<file path="config.mk">
export PLATFORM = asap7
export DESIGN_NAME = score_ctrl
export DESIGN_NICKNAME = d
export VERILOG_FILES = /design/src/rtl/score_ctrl_pkg.sv /design/src/rtl/score_ctrl_bin2bcd_seq.sv /design/src/rtl/score_ctrl.sv
export SDC_FILE = /design/constraint.sdc
export NUM_CORES = 1
export LEC_CHECK = 0
export ABC_AREA = 0
export BUFFER_PORTS_ARGS = -buffer_cell BUFx4_ASAP7_75t_R
export CAP_MARGIN = 20
export CORE_MARGIN = 3
export CORE_UTILIZATION = 60
export CORNER = BC
export DETAILED_ROUTE_END_ITERATION = 16
export GPL_ROUTABILITY_DRIVEN = 0
export PLACE_DENSITY_LB_ADDON = 0.25
export SYNTH_ARGS = -nofsm -noshare
export SYNTH_HDL_FRONTEND = slang
export SYNTH_SLANG_ARGS = --single-unit
</file>
<file path="constraint.sdc">
# times in ps, capacitances in fF
create_clock -name clk -period 560 [get_ports clk]
set_clock_uncertainty 10 [all_clocks]
set_input_delay 140 -clock clk [delete_from_list [all_inputs] [get_ports clk]]
set_output_delay 140 -clock clk [all_outputs]
set_load 1 [all_outputs]
</file>
<file path="src/rtl/score_ctrl_pkg.sv">
// Shared constants for the scoring path: judgement codes, game-phase encoding
// and 7-segment glyphs ({g,f,e,d,c,b,a}, active-high).
package score_ctrl_pkg;

  localparam logic [1:0] JUDGE_NONE    = 2'b00;
  localparam logic [1:0] JUDGE_MISS    = 2'b01;
  localparam logic [1:0] JUDGE_GOOD    = 2'b10;
  localparam logic [1:0] JUDGE_PERFECT = 2'b11;

  typedef enum logic [1:0] {
    ST_IDLE = 2'd0,
    ST_PLAY = 2'd1,
    ST_DONE = 2'd2
  } game_state_t;

  localparam logic [6:0] SEG_0     = 7'h3F;
  localparam logic [6:0] SEG_1     = 7'h06;
  localparam logic [6:0] SEG_2     = 7'h5B;
  localparam logic [6:0] SEG_3     = 7'h4F;
  localparam logic [6:0] SEG_4     = 7'h66;
  localparam logic [6:0] SEG_5     = 7'h6D;
  localparam logic [6:0] SEG_6     = 7'h7D;
  localparam logic [6:0] SEG_7     = 7'h07;
  localparam logic [6:0] SEG_8     = 7'h7F;
  localparam logic [6:0] SEG_9     = 7'h6F;
  localparam logic [6:0] SEG_BLANK = 7'h00;

  function automatic logic [6:0] seg_decode(input logic [3:0] d);
    case (d)
      4'd0:    seg_decode = SEG_0;
      4'd1:    seg_decode = SEG_1;
      4'd2:    seg_decode = SEG_2;
      4'd3:    seg_decode = SEG_3;
      4'd4:    seg_decode = SEG_4;
      4'd5:    seg_decode = SEG_5;
      4'd6:    seg_decode = SEG_6;
      4'd7:    seg_decode = SEG_7;
      4'd8:    seg_decode = SEG_8;
      4'd9:    seg_decode = SEG_9;
      default: seg_decode = SEG_BLANK;
    endcase
  endfunction

endpackage

</file>
<file path="src/rtl/score_ctrl_bin2bcd_seq.sv">
// Iterative double-dabble: 20-bit binary to 6 BCD digits, one bit per cycle.
// o_bcd is only meaningful while o_done is high.
module bin2bcd_seq (
  input  logic        clk,
  input  logic        rst,
  input  logic        i_start,
  input  logic [19:0] i_bin,
  output logic        o_busy,
  output logic        o_done,
  output logic [23:0] o_bcd
);

  logic [19:0] r_bin;
  logic [23:0] r_bcd;
  logic [4:0]  r_cnt;
  logic        r_busy;
  logic        r_done;
  logic [23:0] w_adj;
  logic [43:0] w_shift;

  // Add 3 to every digit of 5 or more before each shift.
  always_comb begin
    w_adj = r_bcd;
    for (int i = 0; i < 6; i++) begin
      if (r_bcd[4*i +: 4] >= 4'd5) w_adj[4*i +: 4] = r_bcd[4*i +: 4] + 4'd3;
    end
    w_shift = {w_adj, r_bin} << 1;
  end

  always_ff @(posedge clk) begin
    if (rst) begin
      r_bin  <= '0;
      r_bcd  <= '0;
      r_cnt  <= '0;
      r_busy <= 1'b0;
      r_done <= 1'b0;
    end else begin
      r_done <= 1'b0;
      if (!r_busy) begin
        if (i_start) begin
          r_bin  <= i_bin;
          r_bcd  <= '0;
          r_cnt  <= '0;
          r_busy <= 1'b1;
        end
      end else begin
        r_bcd <= w_shift[43:20];
        r_bin <= w_shift[19:0];
        r_cnt <= r_cnt + 5'd1;
        if (r_cnt == 5'd19) begin
          r_busy <= 1'b0;
          r_done <= 1'b1;
        end
      end
    end
  end

  assign o_busy = r_busy;
  assign o_done = r_done;
  assign o_bcd  = r_bcd;

endmodule

</file>
<file path="src/rtl/score_ctrl.sv">
// Game scoring: phase FSM, per-judgement score/combo update, BCD conversion
// scheduling and a 6-digit multiplexed 7-segment scan.
module score_ctrl
  import score_ctrl_pkg::*;
#(
  parameter int PTS_PERFECT    = 300,
  parameter int PTS_GOOD       = 100,
  parameter int COMBO_BONUS_TH = 10,
  parameter int SCORE_MAX      = 999999,
  parameter int COMBO_MAX      = 999
) (
  input  logic        clk,
  input  logic        rst,
  input  logic        i_tick,
  input  logic        i_start,
  input  logic        i_restart,
  input  logic        i_game_end,
  input  logic        i_judge_valid,
  input  logic [1:0]  i_judge,
  output logic [19:0] o_score,
  output logic [9:0]  o_combo,
  output logic [9:0]  o_max_combo,
  output logic [23:0] o_score_bcd,
  output logic [7:0]  o_seg,
  output logic [5:0]  o_seg_com,
  output logic        o_playing
);

  game_state_t r_state, w_state_nxt;
  logic        w_playing, w_clear, w_accept;

  logic [19:0] r_score, r_score_d;
  logic [9:0]  r_combo, r_max_combo;
  logic [19:0] w_base, w_pts, w_score_nxt;
  logic [20:0] w_sum;
  logic [9:0]  w_combo_nxt;

  logic        w_score_chg, w_bcd_kick, w_bcd_busy, w_bcd_done;
  logic        r_bcd_pend;
  logic [23:0] w_bcd;
  logic [23:0] r_score_bcd;

  logic [2:0]  r_idx;
  logic [3:0]  w_nib;
  logic [7:0]  r_seg;
  logic [5:0]  r_com;

  always_ff @(posedge clk) begin
    if (rst) r_state <= ST_IDLE;
    else     r_state <= w_state_nxt;
  end

  always_comb begin
    w_state_nxt = r_state;
    case (r_state)
      ST_IDLE: if (i_start) w_state_nxt = ST_PLAY;
      ST_PLAY: begin
        if (i_restart)       w_state_nxt = ST_IDLE;
        else if (i_game_end) w_state_nxt = ST_DONE;
      end
      ST_DONE: if (i_restart) w_state_nxt = ST_IDLE;
      default: w_state_nxt = ST_IDLE;
    endcase
  end

  // i_judge_valid is a one-cycle strobe with no backpressure: it is consumed
  // only in PLAY and is dropped when a restart arrives in the same cycle.
  always_comb begin
    w_playing = (r_state == ST_PLAY);
    w_clear   = ((r_state == ST_IDLE) && i_start) ||
                ((r_state != ST_IDLE) && i_restart);
    w_accept  = w_playing && !i_restart && i_judge_valid && (i_judge != JUDGE_NONE);
  end

  always_comb begin
    w_base      = (i_judge == JUDGE_PERFECT) ? 20'(PTS_PERFECT) : 20'(PTS_GOOD);
    w_pts       = (r_combo >= 10'(COMBO_BONUS_TH)) ? (w_base << 1) : w_base;
    w_sum       = {1'b0, r_score} + {1'b0, w_pts};
    w_score_nxt = (w_sum > 21'(SCORE_MAX)) ? 20'(SCORE_MAX) : w_sum[19:0];
    w_combo_nxt = (r_combo >= 10'(COMBO_MAX)) ? 10'(COMBO_MAX) : (r_combo + 10'd1);
  end

  always_ff @(posedge clk) begin
    if (rst || w_clear) begin
      r_score     <= '0;
      r_combo     <= '0;
      r_max_combo <= '0;
    end else if (w_accept) begin
      if (i_judge == JUDGE_MISS) begin
        r_combo <= '0;
      end else begin
        r_score <= w_score_nxt;
        r_combo <= w_combo_nxt;
        if (w_combo_nxt > r_max_combo) r_max_combo <= w_combo_nxt;
      end
    end
  end

  // A score change while the converter is busy is remembered and replayed
  // with whatever the score is once the converter frees up.
  assign w_score_chg = (r_score != r_score_d);
  assign w_bcd_kick  = (w_score_chg || r_bcd_pend) && !w_bcd_busy;

  always_ff @(posedge clk) begin
    if (rst) begin
      r_score_d   <= '0;
      r_bcd_pend  <= 1'b0;
      r_score_bcd <= '0;
    end else begin
      r_score_d <= r_score;
      if (w_bcd_kick)       r_bcd_pend <= 1'b0;
      else if (w_score_chg) r_bcd_pend <= 1'b1;
      if (w_bcd_done) r_score_bcd <= w_bcd;
    end
  end

  bin2bcd_seq u_bin2bcd (
    .clk     (clk),
    .rst     (rst),
    .i_start (w_bcd_kick),
    .i_bin   (r_score),
    .o_busy  (w_bcd_busy),
    .o_done  (w_bcd_done),
    .o_bcd   (w_bcd)
  );

  always_comb begin
    case (r_idx)
      3'd0:    w_nib = r_score_bcd[3:0];
      3'd1:    w_nib = r_score_bcd[7:4];
      3'd2:    w_nib = r_score_bcd[11:8];
      3'd3:    w_nib = r_score_bcd[15:12];
      3'd4:    w_nib = r_score_bcd[19:16];
      3'd5:    w_nib = r_score_bcd[23:20];
      default: w_nib = 4'hF;
    endcase
  end

  always_ff @(posedge clk) begin
    if (rst) begin
      r_idx <= '0;
      r_seg <= '0;
      r_com <= 6'b111110;
    end else begin
      if (i_tick) r_idx <= (r_idx == 3'd5) ? 3'd0 : (r_idx + 3'd1);
      r_seg <= {w_playing && (r_idx == 3'd0), seg_decode(w_nib)};
      r_com <= ~(6'd1 << r_idx);
    end
  end

  assign o_score     = r_score;
  assign o_combo     = r_combo;
  assign o_max_combo = r_max_combo;
  assign o_score_bcd = r_score_bcd;
  assign o_seg       = r_seg;
  assign o_seg_com   = r_com;
  assign o_playing   = w_playing;

endmodule

</file>
# Word-level counts from Yosys, hierarchy flattened
# Memories as Yosys holds them, arrays and structs flattened. A register that Yosys moved wholly into a read port is not among the register bits.
# Cells that the tools add are included.
# word_totals
regBits,155
romBits,112
input_bits,9
mem_count,1
# classes
n_addsub,10
order_cmp,10
n_eq_ne,14
n_shift,1
muxes,28
n_bitwise,3
n_reduce_logical,23
# mem_list
memory,words,word_bits,rd,rd_ports_with_merged_regs,wr,line,source
(name not given),16,7,1,1,0,score_ctrl_pkg.sv:29,case (d)
# op_table
cell,n
20-bit two-way mux,3
24-bit two-way mux,2
10-bit two-way mux,3
"4-bit by 3-bit >= comparator with 1-bit output, second input constant",6
4-bit case mux with 6 select lines,1
20-bit by 10-bit adder with 21-bit output,1
"21-bit by 20-bit greater-than comparator with 1-bit output, second input constant",1
"4-bit by 2-bit adder with 4-bit output, second input constant",5
4-bit two-way mux,5
20-bit != test,1
"10-bit by 1-bit adder with 10-bit output, second input constant",1
"10-bit >= comparator, second input constant",1
"10-bit by 4-bit >= comparator with 1-bit output, second input constant",1
10-bit greater-than comparator,1
5-bit two-way mux,2
9-bit two-way mux,1
2-bit two-way mux,4
1-bit logical AND,7
"3-bit by 2-bit == test with 1-bit output, second input constant",2
"3-bit == test, second input constant",2
3-bit two-way mux,2
6-bit inverter,1
2-bit case mux with 3 select lines,1
3-bit AND reduction,2
other kinds (19),33

# Depth between registers and ports, before layout
# Gate-level depths: netlist (run 1).
# logic_depth
depth_word,6
ltp_mapped,15
mapped_depth_nobuf,14

# Cells and area by module
# From an unflattened synthesis (run 1), not the netlist that was laid out.
# unflattened
hier_cells,1064
area_unflattened_um2,132.663
# modules_own_cells
mod,n_inst,cells_each,area_each_um2,seq_area_each_um2
score_ctrl,1,786,95.412,29.743
bin2bcd_seq,1,278,37.252,14.872

# Least setup slack after synthesis (run 1)
# No wires, ideal clock.
# synth_path
path_kind,input -> register
start,in i_judge[1]
end,"reg r_score[6], in the netlist o_score[6]"
setup_ps,15.2
t_arrival_ps,490.4
required_ps,534.8
slack_ps,44.4
stages,15
n_path_buf,1
cell_sequence,BUFx2 AND2x2 OR5x1 INVx1 FAx1 MAJx2 AOI211x1 AO21x2 AO21x1 OR4x1 XNOR2x1 AND4x2 OA221x2 NOR2x2 AND3x2
# synth_via
elab_chain_cells,6
# synth_lines
element,line,source
"start, declared",score_ctrl.sv:19,"input logic [1:0] i_judge,"
2-bit == test,score_ctrl.sv:76,w_base = (i_judge == JUDGE_PERFECT) ? 20'(PTS_PERFECT) : 20'(PTS_GOOD);
9-bit two-way mux,score_ctrl.sv:76,
10-bit two-way mux,score_ctrl.sv:77,w_pts = (r_combo >= 10'(COMBO_BONUS_TH)) ? (w_base << 1) : w_base;
20-bit by 10-bit adder with 21-bit output,score_ctrl.sv:78,"w_sum = {1'b0, r_score} + {1'b0, w_pts};"
21-bit by 20-bit greater-than comparator with 1-bit output,score_ctrl.sv:79,w_score_nxt = (w_sum > 21'(SCORE_MAX)) ? 20'(SCORE_MAX) : w_sum[19:0];
20-bit two-way mux,score_ctrl.sv:79,
"end signal, assigned",score_ctrl.sv:92,r_score <= w_score_nxt;
"end, declared",score_ctrl.sv:32,"logic [19:0] r_score, r_score_d;"
# Parallel ways exist; a longest one is shown, timed or not.
# A chain may end at the register's enable or synchronous reset.

# Worst setup path after layout (run 1)
# layout_path
start,in i_judge[1]
end,"reg r_score[8], in the netlist o_score[8]"
# The elaborated chain is that of the path after synthesis.

==> results of run 1 <==
-- worst max-delay path: stages --
cell and delay [ps]:
BUFx4 19, AND2x2 27, OR5x1 24, INVx1 13, FAx1 31, AND5x1 36
AOI211x1 12, AO21x2 27, AO21x1 22, OR4x1 32, XNOR2x1 19, AND4x2 21
OA221x2 35, NOR2x2 16, AND3x2 23
-- state kept, by name, indices dropped and copies added (netlist names), 2 cells and up --
register / cells
r_score_d: 19
u_bin2bcd.r_bin: 20
o_score: 19
o_score_bcd: 24
o_seg: 8
r_state: 2
o_seg_com: 6
o_max_combo: 10
u_bin2bcd.r_cnt: 5
u_bin2bcd.o_bcd: 24
o_combo: 10
r_idx: 3
-- cells in the mapped netlist, types with 2 or more instances --
master	n
OAI21x1	17
XNOR2x1	2
AND4x2	2
AND3x1	28
OR5x1	8
OA211x2	49
AND3x2	3
OA21x2	69
AO21x1	60
AO22x1	3
NAND2x1	84
NOR2x2	2
AOI211x1	3
BUFx6f	3
NAND3x1	4
AO32x1	2
AO221x1	8
OR4x1	15
BUFx3	6
AND2x2	42
OR2x2	19
AOI21x1	11
MAJx2	3
INVx1	126
BUFx2	71
XOR2x2	16
DFFHQNx1	153
AND4x1	9
NOR2x1	76
XNOR2x2	23
AO31x2	2
OAI22x1	41
OR3x1	47
-- logic make-up (layout without fill, tap and decap cells) --
| kind of cell | Yosys count | count (layout) | share of synthesized area [%] |
|---|---|---|---|
| AOI/OAI and AO/OA | 274 | 274 | 25.0 |
| xor gates and xnor gates | 41 | 41 | 5.24 |
| adders and majority gates | 4 | 4 | 0.474 |
| buffers and inverters | 206 | 251 | 9.24 |
| DFF | 153 | 153 | 35.4 |
| and+or+nand+nor | 341 | 341 | 24.6 |
-- final timing paths --
kind | from | to | cells after the start
min | u_bin2bcd.r_bin[19] | u_bin2bcd.o_bcd[0] | 1
min reg2reg | u_bin2bcd.r_bin[19] | u_bin2bcd.o_bcd[0] | 1
max | i_judge[1] | o_score[8] | 15
max reg2reg | o_combo[1] | o_score[8] | 13
-- power groups by stage --
stage               Clock [mW]  Combinational (mW)  Sequential, mW
finish                   0.489              0.0914           0.426
global route             0.505              0.0955           0.426
CTS                      0.491              0.0918           0.426
detailed placement           0              0.0915           0.440
global placement             0              0.0911           0.440
floorplan                    0              0.0841           0.436
-- through the flow --
stage | worst slack [ps] | std cells
final | 97.9 | 1168
after global routing | 92.8 | 1168
after CTS | 103 | 1168
after detailed placement | 35.0 | 1136
after global placement | 40.9 | 1136
after floorplan | 44.4 | 1019
-- per-layer routing --
metal | routed length (µm) | part of all wire (%)
M7 | 0 | 0
M6 | 0 | 0
M5 | 41 | 1.7
M4 | 300 | 12
M3 | 1180 | 48
M2 | 947 | 38
-- cell usage in the layout (no fill, tap or decap), types with 5 or more instances in the layout --
cell,synthesis,routed
AND2x2,42,42
AND3x1,28,28
AND4x1,9,9
AO21x1,60,60
AO221x1,8,8
AOI21x1,11,11
BUFx10,0,16
BUFx24,0,5
BUFx3,6,6
BUFx4,0,88
DFFHQNx1,153,153
INVx1,126,126
NAND2x1,84,84
NOR2x1,76,76
OA211x2,49,49
OA21x2,69,69
OAI21x1,17,17
OAI22x1,41,41
OR2x2,19,19
OR3x1,47,47
OR4x1,15,15
OR5x1,8,8
XNOR2x2,23,23
XOR2x2,16,16
-- cell type report --
type	instances	area share, %
inverters	126	3.95
multi-input cells	660	50.0
flip-flops and latches	153	32.0
repair buffers	93	6.74
well taps	104	2.17
clock inverters	9	1.15
clock buffers	23	4.03
==> impl_metrics.json, run 1 <==
{
  "core_area_um2": 203,
  "rrSetupSlack_ps": 124,
  "critPathMaxFanout": 8,
  "numCtsBuffers": 17,
  "drt_pass1_iterations": 4,
  "switching_share_pct": 24.9,
  "ys_warn_count": 1,
  "start_kind": "input port",
  "internal_power_uw": 756,
  "hold_path.class": "reg2reg",
  "clk_path_buf_depth": 2,
  "holdWs_ps": 27.9,
  "seq_area_um2": 44.6,
  "p_clk_share_pct": 48.6,
  "synth-seq-cells": 153,
  "diodes": 0,
  "post-cts-setup-buffer-count": 0,
  "syn_inst": 1019,
  "cap_violations": 0,
  "hold_buffers": 0,
  "grt_max_degree": 49,
  "cp.required_ps": 601,
  "drt-initial-drc-count": 266,
  "yosys.area.top_type": "DFFHQNx1",
  "final_core_util_pct": 68.7,
  "period_minus_slack_ps": 462,
  "crit_arrival_ps": 503,
  "syn_area_per_cell_um2": 0.124,
  "die_w_um": 20.5,
  "grt_pass1_wl_um": 3860,
  "endpoint_kind": "flip-flop",
  "critical_path_class": "in2reg",
  "synthTopCellsByArea": "DFFHQNx1 (35%), NAND2x1 (5.8%), OA21x2 (5.6%)",
  "start_util_pct": 62.1,
  "rows": 52,
  "totalPowerFinal_mw": 1.01,
  "route.detailed.drc": 0,
  "grt.busiest_layer": "M2",
  "switchingPower_uw": 251,
  "syn2layout_area_growth_pct": 10.7,
  "overflow": 0,
  "syn-num-nets": 1029,
  "num_vias": 8546,
  "layout.nets": 1061,
  "clkLatencyLatePin_ps": 63,
  "synth_top_area_share_pct": 35.4,
  "dpl-instance-area_um2": 132,
  "worst_pin_slew_ps": 162,
  "post_cts_resized": 0,
  "grt_pass1_vias": 7790,
  "dp_hpwl_um": 1820,
  "clk_pin_slew_ps": 13,
  "routed_wl_um": 2470,
  "htree_levels": 4,
  "timing.fmax_mhz": 2160,
  "multi_input_area_um2": 69.8,
  "final.setup.tns_ps": 0,
  "use_m2_pct": 15.3,
  "finalHoldViolations": 0,
  "io_pins": 88,
  "power.density_nw_per_um2": 7210,
  "maxSlewViolCount": 0,
  "setup_viol": 0,
  "cts_tree": "done",
  "grt.m3_usage_pct": 13.8,
  "vdd_ir_drop_max_uv": 2940,
  "cts_root_buffer": "BUFx4",
  "drive_above_1_share_pct": 34.2,
  "seqPwrFrac_pct": 42.4,
  "die_y_um": 20.5,
  "nFillCells": 1036,
  "status": "finished, final reports clean",
  "rsz0062_at_grt": "no",
  "p_comb_share_pct": 9.1,
  "p_leak_nw": 96.3,
  "yosysSeqAreaShare_pct": 35.4,
  "cts_sinks": 153,
  "ys_types": 45,
  "slew_headroom_pct": 49.5,
  "min_period_over_period_pct": 82.5,
  "use_m4_pct": 3.46,
  "antenna_left": 0,
  "dieArea_um2": 420,
  "place.port_buffers": 87,
  "finish.instance_area_um2": 140,
  "viasPerCell": 7.32,
  "track_usage_pct": 6.98,
  "syn_area_um2": 126,
  "synth_async_sr_flop_share_pct": 0,
  "wire_per_inst_um": 2.11,
  "yosys_most_used_dff": "DFFHQNx1"
}
No activity file was read; power rests on OpenSTA's default activity.
==> inputs of run 2 (changes only) <==
==> constraint.sdc (replaced) <==
# times in ps, capacitances in fF
create_clock -name clk -period 460 [get_ports clk]
set_clock_uncertainty 10 [all_clocks]
set_input_delay 115 -clock clk [delete_from_list [all_inputs] [get_ports clk]]
set_output_delay 115 -clock clk [all_outputs]
set_load 1 [all_outputs]
==> run 2 against run 1 <==
Net effect:
- final cell count is 1.5% higher
- flip-flop and latch count stayed put
- register-to-register slack worse by 74 ps
- first-iteration DRC count is 1.9% lower
- die area stayed put
- critical endpoint is now o_score[7]
==> impl_metrics.json, run 2 (same netlist as run 1, synthesis figures left out) <==
{
  "cts_root_buffer": "BUFx4",
  "numCtsBuffers": 17,
  "worst_pin_slew_ps": 163,
  "final_cell_mix": "DFFHQNx1 (153), INVx1 (126), BUFx4 (88), NAND2x1 (84), NOR2x1 (76)",
  "start_util_pct": 62.1,
  "route.detailed.drc": 0,
  "grt.m3_usage_pct": 13.9,
  "vdd_ir_drop_max_uv": 3180,
  "route.m4.wl_um": 269,
  "drt_pass1_iterations": 4,
  "rows": 52,
  "setup_viol": 0,
  "slowest_delay_ps": 58,
  "antenna_left": 0,
  "critPathTopFamily": "simple AND/OR/NAND/NOR gates",
  "hold_path.class": "reg2reg",
  "cts_tree": "done",
  "routed_wl_um": 2460,
  "drt-initial-drc-count": 261,
  "cp_slowest_cell": "DFFHQNx1",
  "p_leak_nw": 97.2,
  "grt_max_degree": 45,
  "clk_path_buf_depth": 2,
  "drive_above_1_share_pct": 35.4,
  "use_m4_pct": 3.02,
  "seqPwrFrac_pct": 45.1,
  "grt.busiest_layer": "M2",
  "cap_violations": 0,
  "maxSlewViolCount": 0,
  "use_m2_pct": 15.5,
  "grt_pass1_wl_um": 3860,
  "critPathMaxFanout": 8,
  "post_cts_resized": 0,
  "htree_levels": 4,
  "period_minus_slack_ps": 410,
  "endpoint_kind": "flip-flop",
  "track_usage_pct": 6.95,
  "rsz0062_at_grt": "no",
  "grt_pass1_vias": 7819,
  "wire_per_inst_um": 2.07,
  "start_kind": "flip-flop",
  "min_period_over_period_pct": 89.2,
  "path_cells": "AOI21x1, OR5x1, FAx1, AND5x1, AOI211x1, AO21x2, AO21x1, OR4x1, XNOR2x1, AND4x2, OA221x2, NOR2x2, OA211x2",
  "viasPerCell": 7.34,
  "syn2layout_area_growth_pct": 11.4,
  "p_comb_share_pct": 10.1,
  "die_w_um": 20.5,
  "crit_arrival_ps": 453,
  "io_pins": 88,
  "dp_hpwl_um": 1860,
  "layout.nets": 1079,
  "wl_m2_um": 950,
  "clkLatencyLatePin_ps": 64,
  "totalPowerFinal_mw": 1.15,
  "critical_path_class": "reg2reg",
  "final_core_util_pct": 69.1,
  "switchingPower_uw": 304,
  "post-cts-setup-buffer-count": 0,
  "overflow": 0,
  "wl_m3_um": 1200,
  "place.port_buffers": 87,
  "finalHoldViolations": 0,
  "final_common_cell": "DFFHQNx1",
  "p_clk_share_pct": 44.8,
  "power.density_nw_per_um2": 8170,
  "die_y_um": 20.5,
  "clk_pin_slew_ps": 15,
  "cts_sinks": 153,
  "slew_headroom_pct": 49.1,
  "num_vias": 8708,
  "timing.fmax_mhz": 2440,
  "switching_share_pct": 26.5,
  "internal_power_uw": 843,
  "cp_num_buf_inv": 0,
  "diodes": 0,
  "cp.required_ps": 503,
  "hold_buffers": 0,
  "core_area_um2": 203,
  "dieArea_um2": 420,
  "holdWs_ps": 26.9,
  "status": "finished, final reports clean"
}
-- run 2: cell types whose count changed in the layout (fill, tap and decap cells not counted), moves of 2 or more --
cell,before,now
BUFx24,5,2
BUFx3,6,24
INVx3,2,4
INVx5,0,3
INVx6,4,1
-- run 2: routing by layer --
layer,vias to the layer above,share of wire (%)
M4,54,11
M7,-,0
M2,4711,39
M5,0,1.4
M3,413,49
M6,0,0
M1,3530,-
-- run 2: worst paths after layout --
| check | startpoint | end | slack (ps) | cells past startpoint |
|---|---|---|---|---|
| min | u_bin2bcd.r_bin[19] | u_bin2bcd.o_bcd[0] | 27 | 1 |
| min reg2reg | u_bin2bcd.r_bin[19] | u_bin2bcd.o_bcd[0] | 27 | 1 |
| max reg2reg | o_combo[3] | o_score[7] | 50 | 13 |
| max | o_combo[3] | o_score[7] | 50 | 13 |
-- run 2: through the flow --
stage,setup WS [ps],instance area [µm²],std cells,TNS [ps]
after floorplan,-4.67,126,1019,-22.2
final,49.7,140,1186,0
after detailed placement,3.04,134,1154,0
after global placement,5.53,134,1154,0
after CTS,53.1,140,1186,0
after global routing,40.6,140,1186,0
-- run 2: final cells by class --
type	count	area, µm²
clock buffer	20	4.36
timing repair buffer	111	11.0
sequential	153	44.6
clock inverter	12	2.06
tap	104	3.03
fill	1063	62.7
multi-input combinational	660	69.9
inverter	126	5.51
-- run 2: power groups by stage --
stage,Combinational (mW),Sequential [mW],Clock [mW]
2_1_floorplan,0.103,0.531,0
3_3_place_gp,0.116,0.533,0
3_5_place_dp,0.117,0.533,0
4_1_cts,0.117,0.517,0.517
5_1_grt,0.122,0.517,0.532
6_report,0.116,0.517,0.514
==> inputs of run 3 (changes only) <==
--- a/config.mk
+++ b/config.mk
@@ -8,8 +8,9 @@
 export ABC_AREA = 0
 export BUFFER_PORTS_ARGS = -buffer_cell BUFx4_ASAP7_75t_R
 export CAP_MARGIN = 20
+export CORE_ASPECT_RATIO = 0.7
 export CORE_MARGIN = 3
-export CORE_UTILIZATION = 60
+export CORE_UTILIZATION = 65
 export CORNER = BC
 export DETAILED_ROUTE_END_ITERATION = 16
 export GPL_ROUTABILITY_DRIVEN = 0
==> constraint.sdc (replaced) <==
# times in ps, capacitances in fF
create_clock -name clk -period 480 [get_ports clk]
set_clock_uncertainty 10 [all_clocks]
set_input_delay 120 -clock clk [delete_from_list [all_inputs] [get_ports clk]]
set_output_delay 120 -clock clk [all_outputs]
set_load 1 [all_outputs]
==> run 3 against run 2 <==
Net effect:
- die area down 4.8%
- design area down 1.3%
- first-iteration DRC count rose by 4.2%
- via count up 4.2%
- largest power group is now clock
- register-to-register slack better by 7 ps
- combinational power is 5% lower
- sequential power shrank 4%
- highest routed layer unchanged
- global-route usage rose by 0.72 points
- largest cell class unchanged
- hold slack better by 0.59 ps
- fmax shrank 3.0%
==> impl_metrics.json, run 3 (same netlist as run 1, synthesis figures left out) <==
{
  "wire_per_inst_um": 2.24,
  "worst_pin_slew_ps": 150,
  "path_cells": "AOI21x1, OR5x1, FAx1, AND5x1, AOI211x1, AO21x2, AOI21x1, AND3x1, XNOR2x1, AND4x2, OA221x2, NOR2x2, OA211x2",
  "nFillCells": 930,
  "p_comb_share_pct": 9.7,
  "p_clk_share_pct": 46.3,
  "endpoint_kind": "flip-flop",
  "num_vias": 9076,
  "clk_pin_slew_ps": 13,
  "hold_buffers": 0,
  "startpoint": "o_combo[2]",
  "io_pins": 88,
  "timing.fmax_mhz": 2360,
  "dieArea_um2": 400,
  "layout.nets": 1070,
  "cts_sinks": 153,
  "track_usage_pct": 7.67,
  "cts_root_buffer": "BUFx4",
  "grt_pass1_vias": 7606,
  "post-cts-setup-buffer-count": 0,
  "worst-path-stages": 13,
  "cts_tree": "done",
  "crit_top_cell": "AOI21x1",
  "viasPerCell": 7.84,
  "drive_above_1_share_pct": 34.9,
  "place.port_buffers": 87,
  "clkLatencyLatePin_ps": 64,
  "final.setup.tns_ps": 0,
  "r2r_start": "o_combo[2]",
  "final_core_util_pct": 73.8,
  "rrSetupSlack_ps": 57,
  "clk_path_buf_depth": 2,
  "overflow": 0,
  "p_leak_nw": 96.6,
  "holdWs_ps": 27.5,
  "syn2layout_area_growth_pct": 9.99,
  "fin_ws_ps": 57.1,
  "dp_hpwl_um": 1920,
  "reg2reg_depth": 13,
  "critPathTopFamily": "simple AND/OR/NAND/NOR gates",
  "final_common_cell": "DFFHQNx1",
  "diodes": 0,
  "finish.instance_area_um2": 139,
  "post_cts_resized": 0,
  "wl_m2_um": 1050,
  "cp.required_ps": 530,
  "seqPwrFrac_pct": 44.0,
  "critPathMaxFanout": 8,
  "layout.cells.non_filler": 1157,
  "setup_viol": 0,
  "endpoint": "o_score[13]",
  "finalHoldViolations": 0,
  "hold_path.class": "reg2reg",
  "vdd_ir_drop_max_uv": 5890,
  "dp.cells": 1125,
  "maxSlewViolCount": 0,
  "slowest_delay_ps": 59,
  "final_cell_mix": "DFFHQNx1 (153), INVx1 (126), BUFx4 (88), NAND2x1 (84), NOR2x1 (76)",
  "power.density_nw_per_um2": 8160,
  "antenna_left": 0,
  "htree_levels": 4,
  "r2r_end": "o_score[13]",
  "drt_pass1_iterations": 4,
  "cp_slowest_cell": "DFFHQNx1",
  "routed_wl_um": 2600,
  "wl_m3_um": 1180,
  "grt_pass1_wl_um": 4000,
  "critical_path_class": "reg2reg",
  "switching_share_pct": 25.3,
  "min_period_over_period_pct": 88.1,
  "rows": 42,
  "start_kind": "flip-flop",
  "die_y_um": 17.7,
  "numCtsBuffers": 17,
  "start_util_pct": 67.1,
  "rsz0062_at_grt": "no",
  "die_w_um": 22.6,
  "core_area_um2": 188,
  "grt_max_degree": 49,
  "dpl_worst_slack_ps": 4.91,
  "slew_headroom_pct": 53.1,
  "route.m4.wl_um": 305,
  "period_minus_slack_ps": 423,
  "cp_num_buf_inv": 0,
  "totalPowerFinal_mw": 1.13,
  "internal_power_uw": 845,
  "dpl-instance-area_um2": 133,
  "cap_violations": 0,
  "route.detailed.drc": 0,
  "crit_arrival_ps": 473,
  "drt-initial-drc-count": 272,
  "switchingPower_uw": 287,
  "status": "finished, final reports clean"
}
## run 3: changes by cell type in the layout (fill, tap and decap cells not counted), sizes merged
cell | previous run | this run
INV | 134 | 135
CKINVDC | 4 | 0
BUF | 131 | 125
## run 3: cell type report
| type | instances | area [µm²] | share of cell area (%) |
|---|---|---|---|
| multi-input combinational | 660 | 69.9 | 50.4 |
| sequential | 153 | 44.6 | 32.2 |
| timing repair buffer | 102 | 10.2 | 7.39 |
| inverter | 126 | 5.51 | 3.97 |
| clock buffer | 23 | 5.10 | 3.68 |
| tap | 84 | 2.45 | 1.77 |
| clock inverter | 9 | 0.860 | 0.620 |
## run 3: power by group through the flow
stage	Clock, mW	Sequential, mW	Combinational [mW]
5_1_grt	0.539	0.497	0.114
6_report	0.524	0.497	0.110
2_1_floorplan	0	0.509	0.0983
3_5_place_dp	0	0.513	0.110
4_1_cts	0.524	0.498	0.110
3_3_place_gp	0	0.513	0.110
## run 3: worst min-delay path by stage
stage	start	end	slack, ps	cells after the start
floorplan	u_bin2bcd.r_bin[19]	u_bin2bcd.o_bcd[0]	26	1
global placement	u_bin2bcd.r_bin[19]	u_bin2bcd.o_bcd[0]	28	1
detailed placement	u_bin2bcd.r_bin[19]	u_bin2bcd.o_bcd[0]	28	1
CTS	u_bin2bcd.r_bin[19]	u_bin2bcd.o_bcd[0]	27	1
global route	u_bin2bcd.r_bin[19]	u_bin2bcd.o_bcd[0]	29	1
finish	u_bin2bcd.r_bin[19]	u_bin2bcd.o_bcd[0]	27	1
## run 3: layer usage
layer	GRT usage [%]	up-vias	part of all wire, %
M1	-	3511	-
M2	19.2	4860	41
M3	14.0	624	45
M4	2.55	81	12
M5	1.46	0	2.4
M6	0	0	0
M7	0	-	0
